<file path="src/rtl/isb_pkg.sv">
// Shared types for the ISB prefetch stream buffer: entry lifecycle states and
// the default address width matching the ISB predictor.
package isb_pkg;

  localparam int ADDR_W = 16;

  typedef enum logic [1:0] {
    FREE    = 2'd0,
    PENDING = 2'd1,
    ISSUED  = 2'd2,
    READY   = 2'd3
  } entry_state_e;

  typedef struct packed {
    entry_state_e        state;
    logic [ADDR_W-1:0]   addr;
  } entry_t;

endpackage

</file>
<file path="src/rtl/pf_cam.sv">
// DEPTH-way parallel address compare against a qualified set of entries.
// Produces a one-hot match vector (given unique qualified addresses) and a hit bit.
module pf_cam #(
  parameter int DEPTH  = 4,
  parameter int ADDR_W = 16
) (
  input  logic [ADDR_W-1:0]             key,
  input  logic [DEPTH-1:0][ADDR_W-1:0]  entry_addr,
  input  logic [DEPTH-1:0]              qual,
  output logic [DEPTH-1:0]              match,
  output logic                          hit
);

  always_comb begin
    for (int i = 0; i < DEPTH; i++) begin
      match[i] = qual[i] && (entry_addr[i] == key);
    end
  end

  assign hit = |match;

endmodule

</file>
<file path="src/rtl/isb_prefetch_buffer.sv">
// Ordered prefetch stream buffer behind the ISB predictor: dedups and queues
// predicted addresses, issues them to memory, tracks fills, retires on demand hits.
module isb_prefetch_buffer
  import isb_pkg::*;
#(
  parameter int DEPTH  = 4,
  parameter int ADDR_W = isb_pkg::ADDR_W
) (
  input  logic              clk,
  input  logic              reset,
  input  logic              pf_v,
  input  logic [ADDR_W-1:0] pf_addr,
  input  logic              dmd_v,
  input  logic [ADDR_W-1:0] dmd_addr,
  output logic              mem_req_v,
  output logic [ADDR_W-1:0] mem_req_addr,
  input  logic              mem_req_ready,
  input  logic              mem_fill_v,
  input  logic [ADDR_W-1:0] mem_fill_addr,
  output logic              dmd_hit,
  output logic              dmd_hit_ready,
  output logic [7:0]        drop_cnt
);

  localparam int IW = $clog2(DEPTH);
  localparam logic [IW:0] FULL = (IW+1)'(DEPTH);

  typedef logic [IW-1:0] idx_t;

  entry_state_e                 state_q [DEPTH];
  entry_state_e                 state_d [DEPTH];
  logic [DEPTH-1:0][ADDR_W-1:0] addr_q, addr_d;
  idx_t                         head_q, head_d, tail_q, tail_d, iss_q, iss_d;
  logic [IW:0]                  count_q, count_d;
  logic [7:0]                   drop_q, drop_d;
  logic                         dmd_hit_d, dmd_hit_ready_d;

  logic [DEPTH-1:0] live_m, issued_m;
  logic [DEPTH-1:0] dup_match, dmd_match, fill_match, popped;
  logic             dup_hit, dmd_hit_c, fill_hit;

  always_comb begin
    for (int i = 0; i < DEPTH; i++) begin
      live_m[i]   = (state_q[i] != FREE);
      issued_m[i] = (state_q[i] == ISSUED);
    end
  end

  // All three lookups see pre-cycle contents only.
  pf_cam #(.DEPTH(DEPTH), .ADDR_W(ADDR_W)) u_dup_cam (
    .key(pf_addr), .entry_addr(addr_q), .qual(live_m), .match(dup_match), .hit(dup_hit)
  );
  pf_cam #(.DEPTH(DEPTH), .ADDR_W(ADDR_W)) u_dmd_cam (
    .key(dmd_addr), .entry_addr(addr_q), .qual(live_m), .match(dmd_match), .hit(dmd_hit_c)
  );
  pf_cam #(.DEPTH(DEPTH), .ADDR_W(ADDR_W)) u_fill_cam (
    .key(mem_fill_addr), .entry_addr(addr_q), .qual(issued_m), .match(fill_match), .hit(fill_hit)
  );

  logic        pop, alloc, full_drop, issue, iss_popped;
  idx_t        dmd_idx, dmd_k, new_head;
  logic [IW:0] pop_n, iss_pos;

  assign mem_req_v    = (state_q[iss_q] == PENDING);
  assign mem_req_addr = addr_q[iss_q];

  assign pop       = dmd_v && dmd_hit_c;
  assign alloc     = pf_v && !dup_hit && (count_q != FULL);
  assign full_drop = pf_v && !dup_hit && (count_q == FULL);
  assign issue     = mem_req_v && mem_req_ready;
  assign dmd_k     = dmd_idx - head_q;
  assign pop_n     = {1'b0, dmd_k} + 1'b1;
  assign new_head  = head_q + dmd_k + 1'b1;

  // iss == head is ambiguous when the queue is full and fully issued; the
  // head entry's state tells "next to issue" apart from "past the tail".
  assign iss_pos = (iss_q == head_q && count_q != '0 && state_q[iss_q] != PENDING)
                   ? count_q : {1'b0, idx_t'(iss_q - head_q)};
  assign iss_popped = pop && (iss_pos <= {1'b0, dmd_k});

  // NOTE: every always_comb output gets a default first so no path infers a latch.
  always_comb begin
    dmd_idx = '0;
    for (int i = 0; i < DEPTH; i++) begin
      popped[i] = pop && (idx_t'(idx_t'(i) - head_q) <= dmd_k);
      if (dmd_match[i]) dmd_idx = idx_t'(i);
    end
  end

  always_comb begin
    state_d = state_q;
    addr_d  = addr_q;
    for (int i = 0; i < DEPTH; i++) begin
      if (mem_fill_v && fill_match[i]) state_d[i] = READY;
    end
    if (issue) state_d[iss_q] = ISSUED;
    if (alloc) begin
      state_d[tail_q] = PENDING;
      addr_d[tail_q]  = pf_addr;
    end
    // Retirement overrides fill and issue on the same entry.
    for (int i = 0; i < DEPTH; i++) begin
      if (popped[i]) state_d[i] = FREE;
    end

    head_d  = pop ? new_head : head_q;
    tail_d  = alloc ? tail_q + 1'b1 : tail_q;
    count_d = count_q + {{IW{1'b0}}, alloc} - (pop ? pop_n : '0);
    if (iss_popped)  iss_d = new_head;
    else if (issue)  iss_d = iss_q + 1'b1;
    else             iss_d = iss_q;

    drop_d = (full_drop && drop_q != 8'hFF) ? drop_q + 8'd1 : drop_q;

    dmd_hit_d       = pop;
    dmd_hit_ready_d = pop && (state_q[dmd_idx] == READY);
  end

  // NOTE: sequential state uses non-blocking assignments only, so every flop
  // samples pre-edge values regardless of statement order.
  always_ff @(posedge clk) begin
    if (reset) begin
      for (int i = 0; i < DEPTH; i++) state_q[i] <= FREE;
      head_q        <= '0;
      tail_q        <= '0;
      iss_q         <= '0;
      count_q       <= '0;
      drop_q        <= '0;
      dmd_hit       <= 1'b0;
      dmd_hit_ready <= 1'b0;
    end else begin
      state_q       <= state_d;
      head_q        <= head_d;
      tail_q        <= tail_d;
      iss_q         <= iss_d;
      count_q       <= count_d;
      drop_q        <= drop_d;
      dmd_hit       <= dmd_hit_d;
      dmd_hit_ready <= dmd_hit_ready_d;
    end
  end

  // NOTE: the address array is not reset; an address is only ever observed
  // through an entry whose state is non-FREE, and state is reset.
  always_ff @(posedge clk) begin
    addr_q <= addr_d;
  end

  assign drop_cnt = drop_q;

  logic unused_fill_hit;
  assign unused_fill_hit = fill_hit;

endmodule

</file>
<file path="config.mk">
export PLATFORM = ihp-sg13g2
export DESIGN_NAME = isb_prefetch_buffer
export DESIGN_NICKNAME = d
export VERILOG_FILES = /design/src/rtl/isb_pkg.sv /design/src/rtl/pf_cam.sv /design/src/rtl/isb_prefetch_buffer.sv
export SDC_FILE = /design/constraint.sdc
export NUM_CORES = 1
export LEC_CHECK = 0
export ABC_AREA = 1
export BUFFER_PORTS_ARGS = -buffer_cell sg13g2_buf_2
export CAP_MARGIN = 5
export CELL_PAD_IN_SITES_DETAIL_PLACEMENT = 0
export CELL_PAD_IN_SITES_GLOBAL_PLACEMENT = 1
export CORE_MARGIN = 20
export CORE_UTILIZATION = 51
export DETAILED_ROUTE_END_ITERATION = 10
export GPL_TIMING_DRIVEN = 0
export PLACE_DENSITY_LB_ADDON = 0.1
export SKIP_CTS_REPAIR_TIMING = 1
export SKIP_LAST_GASP = 1
export SYNTH_ARGS = -nofsm -noshare
export SYNTH_HDL_FRONTEND = slang
export SYNTH_SLANG_ARGS = --single-unit
</file>
<file path="constraint.sdc">
create_clock -name clk -period 3.9 [get_ports clk]
set_input_delay 0.195 -clock clk [delete_from_list [all_inputs] [get_ports clk]]
set_output_delay 0.195 -clock clk [all_outputs]
set_load 0.05 [all_outputs]
</file>
<file path="ihp-sg13g2_excerpts/config.mk">
# Excerpt of ihp-sg13g2/config.mk
# The design's config.mk overrides what is set with ?=.
export DONT_USE_CELLS += \
sg13g2_lgcp_1 \
sg13g2_sighold \
sg13g2_slgcp_1 \
sg13g2_dfrbp_2
export IO_PLACER_V ?= Metal2
export IO_PLACER_H ?= Metal3
export CORE_MARGIN ?= 17.5
export PLACE_DENSITY ?= 0.65
export MIN_ROUTING_LAYER    ?= Metal2
export MAX_ROUTING_LAYER    ?= Metal5
</file>
<file path="ihp-sg13g2_excerpts/tech.lef">
# Excerpt of ihp-sg13g2/lef/sg13g2_tech.lef
LAYER Metal1
  TYPE ROUTING ;
  DIRECTION HORIZONTAL ;
  PITCH 0.42 ;
  WIDTH 0.16 ;
END Metal1
LAYER Metal2
  TYPE ROUTING ;
  DIRECTION VERTICAL ;
  PITCH 0.48 ;
  WIDTH 0.20 ;
END Metal2
LAYER Metal3
  TYPE ROUTING ;
  DIRECTION HORIZONTAL ;
  PITCH 0.42 ;
  WIDTH 0.20 ;
END Metal3
LAYER Metal4
  TYPE ROUTING ;
  DIRECTION VERTICAL ;
  PITCH 0.48 ;
  WIDTH 0.20 ;
END Metal4
LAYER Metal5
  TYPE ROUTING ;
  DIRECTION HORIZONTAL ;
  PITCH 0.42 ;
  WIDTH 0.20 ;
END Metal5
# Excerpt of ihp-sg13g2/lef/sg13g2_stdcell.lef
SITE CoreSite
  CLASS CORE ;
  SIZE 0.48 BY 3.78 ;
END CoreSite
</file>
<file path="ihp-sg13g2_excerpts/setRC.tcl">
# Excerpt of ihp-sg13g2/setRC.tcl
# kohm/um and pF/um, for estimates until the routed wires are extracted.
set_layer_rc -layer Metal2 -resistance 2.53519E-03 -capacitance 1.69121E-04
set_layer_rc -layer Metal3 -resistance 1.54329E-03 -capacitance 1.82832E-04
set_layer_rc -layer Metal4 -resistance 6.31424E-04 -capacitance 1.66454E-04
set_layer_rc -layer Metal5 -resistance 6.84051E-04 -capacitance 8.57431E-05
set_wire_rc -signal -resistance 2.07259E-03 -capacitance 1.73072E-04
set_wire_rc -clock -resistance 2.48603E-03 -capacitance 1.44812E-04
</file>
<file path="ihp-sg13g2_excerpts/cells.lib">
/* Excerpt of the cell library that the flow read, with its values unchanged. It holds, for a
   selection of cell families, the type with the most instances after synthesis of run 1. Some cells
   of the worst setup path after layout of run 1 are included. Some of that path's arcs have their
   delay table, with only the index points near the path's slews and loads. Further tables are
   examples, with their first few index points only. Everything else is left out. */
/* ihp-sg13g2/lib/sg13g2_stdcell_typ_1p20V_25C.lib */
library (sg13g2_stdcell_typ_1p20V_25C) {
  delay_model : table_lookup;
  capacitive_load_unit (1,pf);
  leakage_power_unit : "1pW";
  time_unit : "1ns";
  voltage_unit : "1V";
  input_threshold_pct_fall : 50;
  input_threshold_pct_rise : 50;
  nom_temperature : 25;
  nom_voltage : 1.2;
  output_threshold_pct_fall : 50;
  output_threshold_pct_rise : 50;
  slew_lower_threshold_pct_fall : 20;
  slew_lower_threshold_pct_rise : 20;
  slew_upper_threshold_pct_fall : 80;
  slew_upper_threshold_pct_rise : 80;
  operating_conditions (sg13g2_stdcell_typ_1p20V_25C) {
    process : 1;
    temperature : 25;
    voltage : 1.2;
  }
  lu_table_template (TIMING_DELAY_7x7ds1) {
    variable_1 : input_net_transition;
    variable_2 : total_output_net_capacitance;
  }
  power_lut_template (passive_POWER_7x1ds1) {
    variable_1 : input_transition_time;
  }
  cell (sg13g2_a21oi_1) {
    area : 9.072;
    pin (Y) {
      direction : "output";
      function : "!((A1*A2)+B1)";
      timing () {
        related_pin : "A1";
        timing_sense : negative_unate;
        timing_type : combinational;
        cell_rise (TIMING_DELAY_7x7ds1) {
          index_1 ("0.0186, 0.0966");
          index_2 ("0.001, 0.0234");
          values ( \
            "0.0469102, 0.178703", \
            "0.0726478, 0.211162" \
          );
        }
      }
    }
    pin (A1) {
      direction : "input";
      capacitance : 0.00301392;
    }
    pin (A2) {
      direction : "input";
      capacitance : 0.00304949;
    }
    pin (B1) {
      direction : "input";
      capacitance : 0.00287829;
    }
  }
  cell (sg13g2_buf_1) {
    area : 7.2576;
    pin (X) {
      direction : "output";
      function : "A";
      timing () {
        related_pin : "A";
        timing_sense : positive_unate;
        timing_type : combinational;
        cell_rise (TIMING_DELAY_7x7ds1) {
          index_1 ("0.0186, 0.0966");
          index_2 ("0.039, 0.0648");
          values ( \
            "0.158891, 0.230819", \
            "0.192875, 0.26469" \
          );
        }
      }
    }
    pin (A) {
      direction : "input";
      capacitance : 0.00226339;
    }
  }
  cell (sg13g2_dfrbpq_1) {
    area : 48.9888;
    cell_leakage_power : 510.516;
    pin (Q) {
      direction : "output";
      function : "IQ";
      timing () {
        related_pin : "CLK";
        timing_sense : non_unate;
        timing_type : rising_edge;
        cell_rise (TIMING_DELAY_7x7ds1) {
          index_1 ("0.0186, 0.0966");
          index_2 ("0.039, 0.0648, 0.108");
          values ( \
            "0.264872, 0.336742, 0.456284", \
            "0.303134, 0.374646, 0.494267" \
          );
        }
      }
    }
    pin (CLK) {
      direction : "input";
      capacitance : 0.00276968;
      internal_power () {
        rise_power (passive_POWER_7x1ds1) {
          index_1 ("0.0186, 0.0966");
          values ( \
            "0.0110468, 0.0106605" \
          );
        }
      }
    }
    pin (D) {
      direction : "input";
      capacitance : 0.00141962;
    }
    pin (RESET_B) {
      direction : "input";
      capacitance : 0.00508666;
    }
    ff (IQ,IQN) {
      clear : "RESET_B'";
      clocked_on : "CLK";
      next_state : "D";
    }
  }
  cell (sg13g2_inv_1) {
    area : 5.4432;
    cell_leakage_power : 63.0032;
    pin (Y) {
      direction : "output";
      function : "!(A)";
    }
    pin (A) {
      direction : "input";
      capacitance : 0.00286745;
    }
  }
  cell (sg13g2_inv_2) {
    area : 7.2576;
    pin (Y) {
      direction : "output";
      function : "!(A)";
      timing () {
        related_pin : "A";
        timing_sense : negative_unate;
        timing_type : combinational;
        cell_rise (TIMING_DELAY_7x7ds1) {
          index_1 ("0.0186, 0.0966");
          index_2 ("0.001, 0.0468");
          values ( \
            "0.0178818, 0.0843021", \
            "0.0336635, 0.126716" \
          );
        }
      }
    }
    pin (A) {
      direction : "input";
      capacitance : 0.00567488;
    }
  }
  cell (sg13g2_nand2_1) {
    area : 7.2576;
    cell_leakage_power : 81.2456;
    pin (Y) {
      direction : "output";
      function : "!(A*B)";
      timing () {
        related_pin : "A";
        timing_sense : negative_unate;
        timing_type : combinational;
        cell_rise (TIMING_DELAY_7x7ds1) {
          index_1 ("0.0966, 0.174, 0.3294");
          index_2 ("0.001, 0.0234, 0.039");
          values ( \
            "0.0437056, 0.129513, 0.174291", \
            "0.0541793, 0.163308, 0.213434", \
            "0.0673349, 0.215685, 0.278617" \
          );
        }
      }
    }
    pin (A) {
      direction : "input";
      capacitance : 0.00288593;
    }
    pin (B) {
      direction : "input";
      capacitance : 0.00297812;
    }
  }
  cell (sg13g2_nor2_1) {
    area : 7.2576;
    cell_leakage_power : 82.9235;
    pin (Y) {
      direction : "output";
      function : "!(A+B)";
    }
    pin (A) {
      direction : "input";
      capacitance : 0.00304068;
    }
    pin (B) {
      direction : "input";
      capacitance : 0.00291906;
    }
  }
  cell (sg13g2_nor3_1) {
    area : 9.072;
    pin (Y) {
      direction : "output";
      function : "!(A+B+C)";
      timing () {
        related_pin : "B";
        timing_sense : negative_unate;
        timing_type : combinational;
        cell_rise (TIMING_DELAY_7x7ds1) {
          index_1 ("0.0186, 0.0966");
          index_2 ("0.001, 0.0234");
          values ( \
            "0.0713288, 0.270165", \
            "0.0964829, 0.298894" \
          );
        }
      }
    }
    pin (A) {
      direction : "input";
      capacitance : 0.00301098;
    }
    pin (B) {
      direction : "input";
      capacitance : 0.00302226;
    }
    pin (C) {
      direction : "input";
      capacitance : 0.00289876;
    }
  }
  cell (sg13g2_o21ai_1) {
    area : 9.072;
    cell_leakage_power : 126.64;
    pin (Y) {
      direction : "output";
      function : "!((A1+A2)*B1)";
    }
    pin (A1) {
      direction : "input";
      capacitance : 0.00337155;
    }
    pin (A2) {
      direction : "input";
      capacitance : 0.0033406;
    }
    pin (B1) {
      direction : "input";
      capacitance : 0.00320963;
    }
  }
}
</file>
### Use of the excerpt's cells after synthesis of run 1

Instances and area
* nand2_1: number 258, area 1872.5 um2
* nor2_1: number 135, area 979.8 um2
* inv_1: number 109, area 593.3 um2
* o21ai_1: number 99, area 898.1 um2
* dfrbpq_1: number 91, area 4458.0 um2
* nor3_1: number 33, area 299.4 um2
* buf_1: number 30, area 217.7 um2
* a21oi_1: number 26, area 235.9 um2
* inv_2: number 12, area 87.1 um2
* other types (25): number 419, area 5143.8 um2
* total: number 1212, area 14785.5 um2

### Cell delays on the worst setup path of the routed design of run 1

With extracted wires. A load is pins plus wire; the timer also models wire resistance, so a delay can differ from the table's value at that load.

* path type: register -> register
* launch clock arrival: 0.2989 ns

Arcs
* dfrbpq_1: arc CLK->Q, edge in and out rise->rise, wire delay to the input 0.0000 ns, input transition 0.0325 ns, load capacitance 0.0568 pF, cell delay 0.3203 ns
* inv_1: arc A->Y, edge in and out rise->fall, wire delay to the input 0.0011 ns, input transition 0.2345 ns, load capacitance 0.0289 pF, cell delay 0.1889 ns
* nand2_1: arc A->Y, edge in and out fall->rise, wire delay to the input 0.0002 ns, input transition 0.1363 ns, load capacitance 0.0047 pF, cell delay 0.0654 ns
* nand2_1: arc A->Y, edge in and out rise->fall, wire delay to the input 0.0000 ns, input transition 0.0504 ns, load capacitance 0.0110 pF, cell delay 0.0847 ns
* nor3_1: arc B->Y, edge in and out fall->rise, wire delay to the input 0.0001 ns, input transition 0.0762 ns, load capacitance 0.0049 pF, cell delay 0.1251 ns
* nand2_1: arc B->Y, edge in and out rise->fall, wire delay to the input 0.0000 ns, input transition 0.1043 ns, load capacitance 0.0068 pF, cell delay 0.0887 ns
* nor3_2: arc C->Y, edge in and out fall->rise, wire delay to the input 0.0001 ns, input transition 0.0569 ns, load capacitance 0.0267 pF, cell delay 0.1752 ns
* inv_1: arc A->Y, edge in and out rise->fall, wire delay to the input 0.0010 ns, input transition 0.1973 ns, load capacitance 0.0165 pF, cell delay 0.1262 ns
* nand3_1: arc A->Y, edge in and out fall->rise, wire delay to the input 0.0001 ns, input transition 0.0968 ns, load capacitance 0.0037 pF, cell delay 0.0594 ns
* nor2_1: arc B->Y, edge in and out rise->fall, wire delay to the input 0.0000 ns, input transition 0.0442 ns, load capacitance 0.0034 pF, cell delay 0.0353 ns
* nor2b_1: arc A->Y, edge in and out fall->rise, wire delay to the input 0.0000 ns, input transition 0.0437 ns, load capacitance 0.0094 pF, cell delay 0.0941 ns
* buf_8: arc A->X, edge in and out rise->rise, wire delay to the input 0.0001 ns, input transition 0.0960 ns, load capacitance 0.0144 pF, cell delay 0.0987 ns
* buf_1: arc A->X, edge in and out rise->rise, wire delay to the input 0.0002 ns, input transition 0.0243 ns, load capacitance 0.0436 pF, cell delay 0.1739 ns
* nand2b_2: arc B->Y, edge in and out rise->fall, wire delay to the input 0.0008 ns, input transition 0.1825 ns, load capacitance 0.0155 pF, cell delay 0.1080 ns
* nand2b_2: arc A_N->Y, edge in and out fall->fall, wire delay to the input 0.0003 ns, input transition 0.0818 ns, load capacitance 0.0166 pF, cell delay 0.1506 ns
* inv_2: arc A->Y, edge in and out fall->rise, wire delay to the input 0.0001 ns, input transition 0.0650 ns, load capacitance 0.0106 pF, cell delay 0.0444 ns
* nand3_1: arc C->Y, edge in and out rise->fall, wire delay to the input 0.0001 ns, input transition 0.0358 ns, load capacitance 0.0073 pF, cell delay 0.1014 ns
* a21oi_1: arc A1->Y, edge in and out fall->rise, wire delay to the input 0.0000 ns, input transition 0.0882 ns, load capacitance 0.0110 pF, cell delay 0.1315 ns
* nand2_2: arc A->Y, edge in and out rise->fall, wire delay to the input 0.0001 ns, input transition 0.1171 ns, load capacitance 0.0060 pF, cell delay 0.0657 ns
* nand2_2: arc A->Y, edge in and out fall->rise, wire delay to the input 0.0000 ns, input transition 0.0466 ns, load capacitance 0.0069 pF, cell delay 0.0368 ns
* nor2_2: arc B->Y, edge in and out rise->fall, wire delay to the input 0.0001 ns, input transition 0.0447 ns, load capacitance 0.0022 pF, cell delay 0.0280 ns

* data arrival time: 2.6055 ns
* data required time: 4.0856 ns
* setup slack: 1.4801 ns

==> metrics.txt, run 1 <==
# Taps 0; first drt pass iteration count 5; Hold Path Class in2reg; initial antenna violation count 0; GRT Util Overall 13.3%; Area after DPL 16100 sq um; fmax about 410 MHz; clk slew on worst S/H paths approximately 30 ps; WS Path Type reg2reg; Final Hold Fails 0; port buffer count 50; DRC Markers 0; DR WL/cell roughly 32 microns; Top FF cell, synth dfrbpq_1; CP endpoint kind flop; vias in the first global route 8479; Gate Count Post-Synth about 1200; max-fanout violation count 1; grt ovf 0; global-route wire length before repair ~64 mm; Place WS ~1500 ps; relative slew slack ~83%; WP data arrival 2610 ps; RePlAce Congestion slightly above 0.6; failing checks fanout limit; design area about 17000 sq um; crit start category flop; Distinct cells, synth 34; Initial DRC Count about 870; Internal ~2900 uW; post-synthesis xor/xnor area fraction just over 10%; post-synthesis compound-gate area fraction about an eighth; sequential share of power a little under two fifths; drt via density between 6 and 7; Final Setup Violations 0; CTS H-tree lvls 4; root buffer cell buf_8; Synth Cell Area approximately 15000 sq um; core area between 20000 and 30000 sq um; share of layout cells above drive strength 1 between 10% and 20%; Max Cap Viol 0; filler instances about 1700; CP Max Fanout 8; #FFs+latches synth 91; largest family of logic cells by synthesized area simple AND/OR/NAND/NOR gates; Ys Warns 1; status finished, violations left; I/O pin total 81; Die Y about 210 microns; CTS Buf Count 17; final worst setup slack 1480 ps; CP Data Required Time ~4100 ps; Clock Skew 4.37 ps; Avg Inst Size Synth around 12 sq um; Final #Nets 1447; Clock Power Share about 21%; top cells by area, synth dfrbpq_1 30%, nand2_1 13%, nor2_1 6.6%; net switching power 1570 uW; period utilization between 60% and 70%; Pins Over Slew Limit 0; Total Routed Length 44.5 mm; TritonCTS clock tree built; insertion delay to the later sink of the worst-skew pair 300 ps; Sw Share 35.1%; leak pwr about 0.78 uW; setup TNS 0 ps; post-synthesis simple-gate area fraction between 30% and 40%; Logic pwr share approximately two fifths; post-route ant nets 0; Tmin final approximately 2400 ps; Initial Util around 52%; Chip Width about 210 microns; Area growth, synth to finish 13.8%; mux cell area share after synthesis 0%; Slew @ Worst Pin 424 ps; PD cells roughly 270 nW/um^2; Inserted Diodes 0; HPWL after detailed placement between 30 and 40 mm; CTS Sinks approximately 90; largest net degree at the start of global routing 17; sequential area share after synthesis a little under a third; Die ar. 44200 sq um; Max IR drop VDD 11.4 mV; top-area cell type share of the netlist area 30.2%; RSZ-0062 raised after global routing false; vias between 8000 and 9000; Synth area leader dfrbpq_1; site row count 44; clk buf depth 2
-- metal layers --
layer   wire [microns]  GRT usage [%]  vias up
Metal5             293          0.102        -
Metal3           20300           22.0      506
Metal1               -              -     4236
Metal4            4490           2.11       21
Metal2           19400           30.0     3971
-- path summary, 6_finish.rpt --
check                           depth (start not counted)                  endpoint                      from  slack [ps]
worst max-delay path                                   20     count_q[2]$_SDFF_PP0_      addr_q[19]$_DFFE_PP_        1480
worst min-delay path                                    3      addr_q[28]$_DFFE_PP_               pf_addr[12]         120
worst max register to register                         20     count_q[2]$_SDFF_PP0_      addr_q[19]$_DFFE_PP_        1480
worst min register to register                          2  drop_cnt[7]$_SDFFE_PP0P_  drop_cnt[7]$_SDFFE_PP0P_         310
-- area by class of cell --
| class | instances | area, sq um | share of cell area [%] |
|---|---|---|---|
| Buffer | 110 | 1380 | 8.17 |
| Clock buffer | 17 | 749 | 4.45 |
| Clock inverter | 5 | 27.2 | 0.162 |
| Inverter | 126 | 735 | 4.37 |
| Multi-Input combinational cell | 884 | 8210 | 48.8 |
| Sequential cell | 91 | 4460 | 26.5 |
| Tie cell | 91 | 660 | 3.92 |
| Timing Repair Buffer | 72 | 613 | 3.64 |
-- cells in the mapped netlist, types with 3 or more instances --
cell type  instances
nand2_1          258
nor2_1           135
inv_1            109
o21ai_1           99
dfrbpq_1          91
xnor2_1           60
nand3_1           54
a22oi_1           48
xor2_1            44
buf_2             39
nor3_1            33
buf_1             30
a21oi_1           26
nor4_1            24
buf_8             23
nand4_1           21
buf_4             18
nor2b_1           16
nand2_2           13
inv_2             12
nand2b_1          12
a221oi_1           9
and2_1             8
and3_1             6
inv_4              5
nand2b_2           3
nor2_2             3
nor3_2             3
-- critical path, stage by stage, from the launching register on --
cell,delay (ps)
dfrbpq_1,320
inv_1,190
nand2_1,70
nand2_1,80
nor3_1,130
nand2_1,90
nor3_2,180
inv_1,130
nand3_1,60
nor2_1,40
nor2b_1,90
buf_8,100
buf_1,170
nand2b_2,110
nand2b_2,150
inv_2,40
nand3_1,100
a21oi_1,130
nand2_2,70
nand2_2,40
nor2_2,30
-- registers in the layout, summed over array words and instances, names as in the netlist --
register	flops
count_q	3
head_q	2
addr_q	64
iss_q	2
tail_q	2
drop_cnt	8
dmd_hit_ready	1
dmd_hit	1
state_q	8
-- power by group through the flow --
stage               Sequential, uW  Clock [uW]  Combinational (uW)
floorplan                     1680           0                1280
global route                  1720         974                1980
global placement              1710           0                1770
CTS                           1700         938                1800
finish                        1710         926                1850
detailed placement            1720           0                1790
-- per-stage QoR --
stage	total power, uW	hold slack (ps)	utilization (%)	cells
after floorplan	2960	267	-	1302
after global routing	4680	115	59.6	1396
after global placement	3480	298	56.2	1352
after detailed placement	3500	302	56.8	1374
after CTS	4440	93.6	59.6	1396
final	4480	120	59.6	1396
-- cell families after synthesis --
kind of cell | after synthesis
and+or+nand+nor | 594
buffers and inverters | 236
AOI/OAI and AO/OA | 186
xor gates and xnor gates | 104
DFF | 91
other | 1
-- layout by cell type (no fill, tap or decap), types with 13 or more instances in the layout --
cell type | synthesis | final
nand2_1 | 258 | 258
nor2_1 | 135 | 135
inv_1 | 109 | 114
o21ai_1 | 99 | 99
dfrbpq_1 | 91 | 91
tiehi | 1 | 91
buf_2 | 39 | 89
xnor2_1 | 60 | 60
nand3_1 | 54 | 54
buf_1 | 30 | 52
a22oi_1 | 48 | 48
xor2_1 | 44 | 44
nor3_1 | 33 | 33
a21oi_1 | 26 | 26
buf_8 | 23 | 24
nor4_1 | 24 | 24
nand4_1 | 21 | 21
buf_4 | 18 | 18
nor2b_1 | 16 | 16
buf_16 | 0 | 16
nand2_2 | 13 | 13
Power figures use the tool's default switching activity.
==> inputs of run 2 (changes only) <==
CORE_UTILIZATION = 47   (was 51)
clock period = 2.4 ns   (was 3.9 ns; I/O delays follow)
==> run 2 against run 1 <==
Compared with the run above: critical path depth unchanged; clock skew increased by 5.5 ps; hold slack got worse by 69 ps; via count increased by 0.40%; setup slack got worse by 1300 ps; clock power increased by 64%; fmax increased by 7.6%; global-route usage decreased by 0.56 points; highest routed layer unchanged; the flow still finishes with violations (fanout limit); final area increased by 0.11%.
==> metrics.txt, run 2 (synthesis gave the netlist of run 1 again) <==
Total Routed Length 45.6 mm; Die ar. between 40000 and 50000 sq um; Final #Nets approximately 1400; Tmin final 2250 ps; CTS H-tree lvls 4; filler instances roughly 1900; grt ovf 0; CP Max Fanout 8; # Taps 0; DR WL/cell 32.6 microns; fmax 445 MHz; TritonCTS clock tree built; drt via density about 6.3; vias in the first global route 8447; Die Y 217 microns; GRT Util Overall 12.7%; Final Hold Fails 0; Hold Path Class in2reg; WS Path Type reg2reg; largest net degree at the start of global routing 17; core area 30800 sq um; CP Data Required Time ~2600 ps; Max IR drop VDD about 9 mV; setup TNS 0 ps; most frequent cells in the layout 257 x nand2_1, 135 x nor2_1, 112 x inv_1; Final Setup Violations 0; Slew @ Worst Pin 334 ps; leak pwr ~0.94 uW; port buffer count 50; WP data arrival between 2000 and 2500 ps; Initial Util roughly half; Clock Skew slightly below 10 ps; Total Power roughly 7300 uW; origin of the worst setup path addr_q[21]$_DFFE_PP_; insertion delay to the later sink of the worst-skew pair around 300 ps; failing checks fanout limit; status finished, violations left; post-route ant nets 0; Area growth, synth to finish 13.9%; HPWL after detailed placement between 30 and 40 mm; global-route wire length before repair between 60 and 70 mm; DRC Markers 0; crit start category flop; CTS Buf Count 17; Hold Crit Start pf_addr[12]; relative slew slack 86.7%; commonest non-fill, non-tap cell in the layout nand2_1; initial antenna violation count 0; site row count 46; PD cells between 400 and 500 nW/um^2; RePlAce Congestion approximately 0.6; root buffer cell buf_8; share of layout cells above drive strength 1 14.0%; I/O pin total just over 80; Pins Over Slew Limit 0; max reg flops 64; RSZ-0062 raised after global routing true; period utilization between 90% and 100%; Initial DRC Count around 630; CTS Sinks slightly above 90; clk slew on worst S/H paths 30 ps; first drt pass iteration count 5; max-fanout violation count 1; Chip Width approximately 220 microns; worst reg2reg path startpoint addr_q[21]$_DFFE_PP_; Inserted Diodes 0; vias ~8800; clk buf depth 2; largest reg by FF count addr_q; Max Cap Viol 0; CP endpoint kind flop
run 2: cell types whose count changed in the layout (fill, tap and decap cells not counted):
cell | before | now
inv_1 | 114 | 112
inv_2 | 12 | 14
buf_2 | 89 | 90
dfrbpq_1 | 91 | 90
dfrbpq_2 | 0 | 1
nand2_1 | 258 | 257
nand2_2 | 13 | 14
run 2: area by class of cell:
cell class,count,area [sq um],share of cell area [%]
tie cells,91,660,3.92
clock buffers,17,749,4.45
clock inverters,5,27.2,0.162
flip-flops and latches,91,4460,26.5
plain buffers,110,1380,8.16
multi-input cells,884,8220,48.8
inverters,126,738,4.38
repair buffers,73,622,3.69
run 2: critical path, stage by stage, from the launching register on:
cell and delay [ps]:
dfrbpq_1 240, inv_1 170, nand2_1 80, nand3_1 100, nor2_1 70, nand2_1 90
nor3_2 180, inv_1 110, nand3_1 50, nor2_1 40, nor2b_1 90, buf_8 100
buf_2 120, nor2b_2 140, nand2_1 90, nand2b_2 60, nand3_1 100, a21oi_1 150
nand2_2 70, nand2_2 40, nor2_2 30
run 2: worst paths after layout:
kind / to / depth (start not counted) / slack [ps]
max reg2reg: count_q[2]$_SDFF_PP0_ / 20 / 150
max: count_q[2]$_SDFF_PP0_ / 20 / 150
min: addr_q[28]$_DFFE_PP_ / 3 / 50
min reg2reg: drop_cnt[7]$_SDFFE_PP0P_ / 2 / 310
run 2: per-layer routing:
metal   vias up  GRT usage, %  wire length [microns]
Metal5        -        0.0800                    244
Metal4       22          1.04                   3790
Metal3      476          21.0                  20900
Metal2     4039          29.9                  20700
Metal1     4232             -                      -
run 2: power by group:
part | switching [uW] | total [uW] | internal, uW
Combinational | 1880 | 3000 | 1120
Sequential | 177 | 2780 | 2610
Clock | 512 | 1520 | 1000
Total | 2570 | 7300 | 4730
run 2: through the flow:
step	instance area, sq um	hold WS, ps	setup WS, ps	instances	util, %
final	16800	51.5	151	1397	54.7
after floorplan	15400	256	753	1302	-
after CTS	16800	25.8	-4.87	1396	54.6
after detailed placement	16100	301	5.95	1374	52.1
after global placement	15900	299	247	1352	51.6
after global routing	16800	28.6	-1.45	1397	54.7
==> inputs of run 3 (changes only) <==
GPL_TIMING_DRIVEN = unset   (was 0)
==> run 3 against run 2 <==
Compared with the run above: the flow still finishes with violations (fanout limit); core utilization is 2.4 points lower; flip-flop and latch count stayed put; sequential power is 16% higher; clock-buffer cell count stayed put; global-route usage is 0.31 points higher; final area is 4.4% lower; fmax is 2.5% higher; die area stayed put; wire length is 1.7% higher; via count is 2.0% lower.
==> metrics.txt, run 3 (synthesis gave the netlist of run 1 again) <==
DR WL/cell between 30 and 40 microns; failing checks fanout limit; root buffer cell buf_8; Clock Power Share 21.6%; Internal about 4400 uW; core area 30800 sq um; vias 8596; status finished, violations left; max-fanout violation count 1; Logic pwr share around 33%; Inserted Diodes 0; Final Hold Fails 0; final cell count without fillers ~1400; clk slew on worst S/H paths around 30 ps; crit start category flop; CTS H-tree lvls 4; largest reg by FF count addr_q; most frequent cells in the layout 258 x nand2_1, 135 x nor2_1, 114 x inv_1; Die ar. 47300 sq um; post-route ant nets 0; net switching power 2610 uW; fmax between 400 and 500 MHz; global-route wire length before repair roughly 67 mm; sequential share of power between 40% and 50%; Max stage delay on crit path around 290 ps; first drt pass iteration count 5; leak pwr ~0.97 uW; # Taps 0; WS Path Type reg2reg; Max IR drop VDD 14.0 mV; insertion delay to the later sink of the worst-skew pair 310 ps; PD cells about 440 nW/um^2; Critical Path Slowest Stage Cell dfrbpq_1; Sw Share approximately 37%; CP Data Required Time 2590 ps; setup TNS 0 ps; Initial Util between 40% and 50%; crit-path leading delay family simple AND/OR/NAND/NOR gates; Final #Nets 1410; final worst setup slack around 210 ps; commonest non-fill, non-tap cell in the layout nand2_1; drt via density 6.33; clk buf depth 2; GRT Util Overall between 10% and 20%; Die Y roughly 220 microns; RePlAce Congestion just over 0.6; CP Max Fanout 8; Total Power 7060 uW; Max Cap Viol 0; relative slew slack just under 90%; CP endpoint kind flop; WP data arrival 2390 ps; filler instances 1935; placed cell count ~1300; RSZ-0062 raised after global routing false; share of layout cells above drive strength 1 11.2%; initial antenna violation count 0; period utilization slightly above 90%; HPWL after detailed placement a little under 40 mm; largest net degree at the start of global routing 17; Tmin final 2190 ps; Place WS between 200 and 300 ps; Clock Skew 12.4 ps; grt ovf 0; Chip Width between 200 and 250 microns; Final Setup Violations 0; Pins Over Slew Limit 0; max reg flops 64; Total Routed Length between 40 and 50 mm; cells along the critical path inv_1 -> nand2_1 -> nand2_2 -> nor2_1 -> nand2b_1 -> nor2_1 -> nand3_1 -> nand3_1 -> nor2_1 -> nor2b_1 -> nor2b_2 -> nand2_1 -> nand2b_2 -> nand3_1 -> a21oi_1 -> nand2_2 -> nand2_2 -> nor2_2; Initial DRC Count roughly 740; DRC Markers 0; TritonCTS clock tree built; vias in the first global route between 8000 and 9000; CTS Sinks 91; Slew @ Worst Pin around 320 ps; Hold Path Class in2reg; site row count 46; CTS Buf Count 17; port buffer count 80; buffer and inverter count on the worst path 1; Area growth, synth to finish 8.93%; I/O pin total between 80 and 90
## run 3: metal layers
| metal | share of wire [%] | wire (microns) | up-vias | GRT usage (%) |
|---|---|---|---|---|
| Metal2 | 45 | 20700 | 3956 | 29.6 |
| Metal5 | 0.31 | 144 | - | 0.0364 |
| Metal4 | 7.4 | 3410 | 34 | 0.928 |
| Metal3 | 48 | 22100 | 448 | 22.4 |
| Metal1 | - | - | 4158 | - |
## run 3: final timing paths
kind,slack (ps),endpoint,depth (start not counted),startpoint
hold reg to reg,310,drop_cnt[7]$_SDFFE_PP0P_,2,drop_cnt[7]$_SDFFE_PP0P_
setup / recovery,210,count_q[2]$_SDFF_PP0_,18,addr_q[48]$_DFFE_PP_
setup reg to reg,210,count_q[2]$_SDFF_PP0_,18,addr_q[48]$_DFFE_PP_
hold / removal,50,count_q[1]$_SDFF_PP0_,2,reset
## run 3: power groups by stage
stage | registers (uW) | logic (uW) | clock network (uW)
detailed placement | 3200 | 2240 | 0
CTS | 3190 | 2260 | 1540
floorplan | 2730 | 2070 | 0
global route | 3250 | 2520 | 1600
finish | 3220 | 2320 | 1520
global placement | 3210 | 2250 | 0
## run 3: layout make-up
class	count	area, sq um	share of cell area [%]
Clock buffer	17	749	4.65
Timing Repair Buffer	145	1270	7.86
Inverter	126	735	4.56
Clock inverter	5	27.2	0.169
Multi-Input combinational cell	884	8210	51.0
Tie cell	91	660	4.10
Sequential cell	91	4460	27.7
## run 3: per-stage QoR
step / cell area, sq um / hold slack [ps] / utilization, %
after floorplan: 15400 / 256 / -
after global placement: 15300 / 301 / 49.8
after detailed placement: 15300 / 302 / 49.8
after CTS: 16100 / 23.2 / 52.3
after global routing: 16100 / 48.1 / 52.3
final: 16100 / 46.3 / 52.3
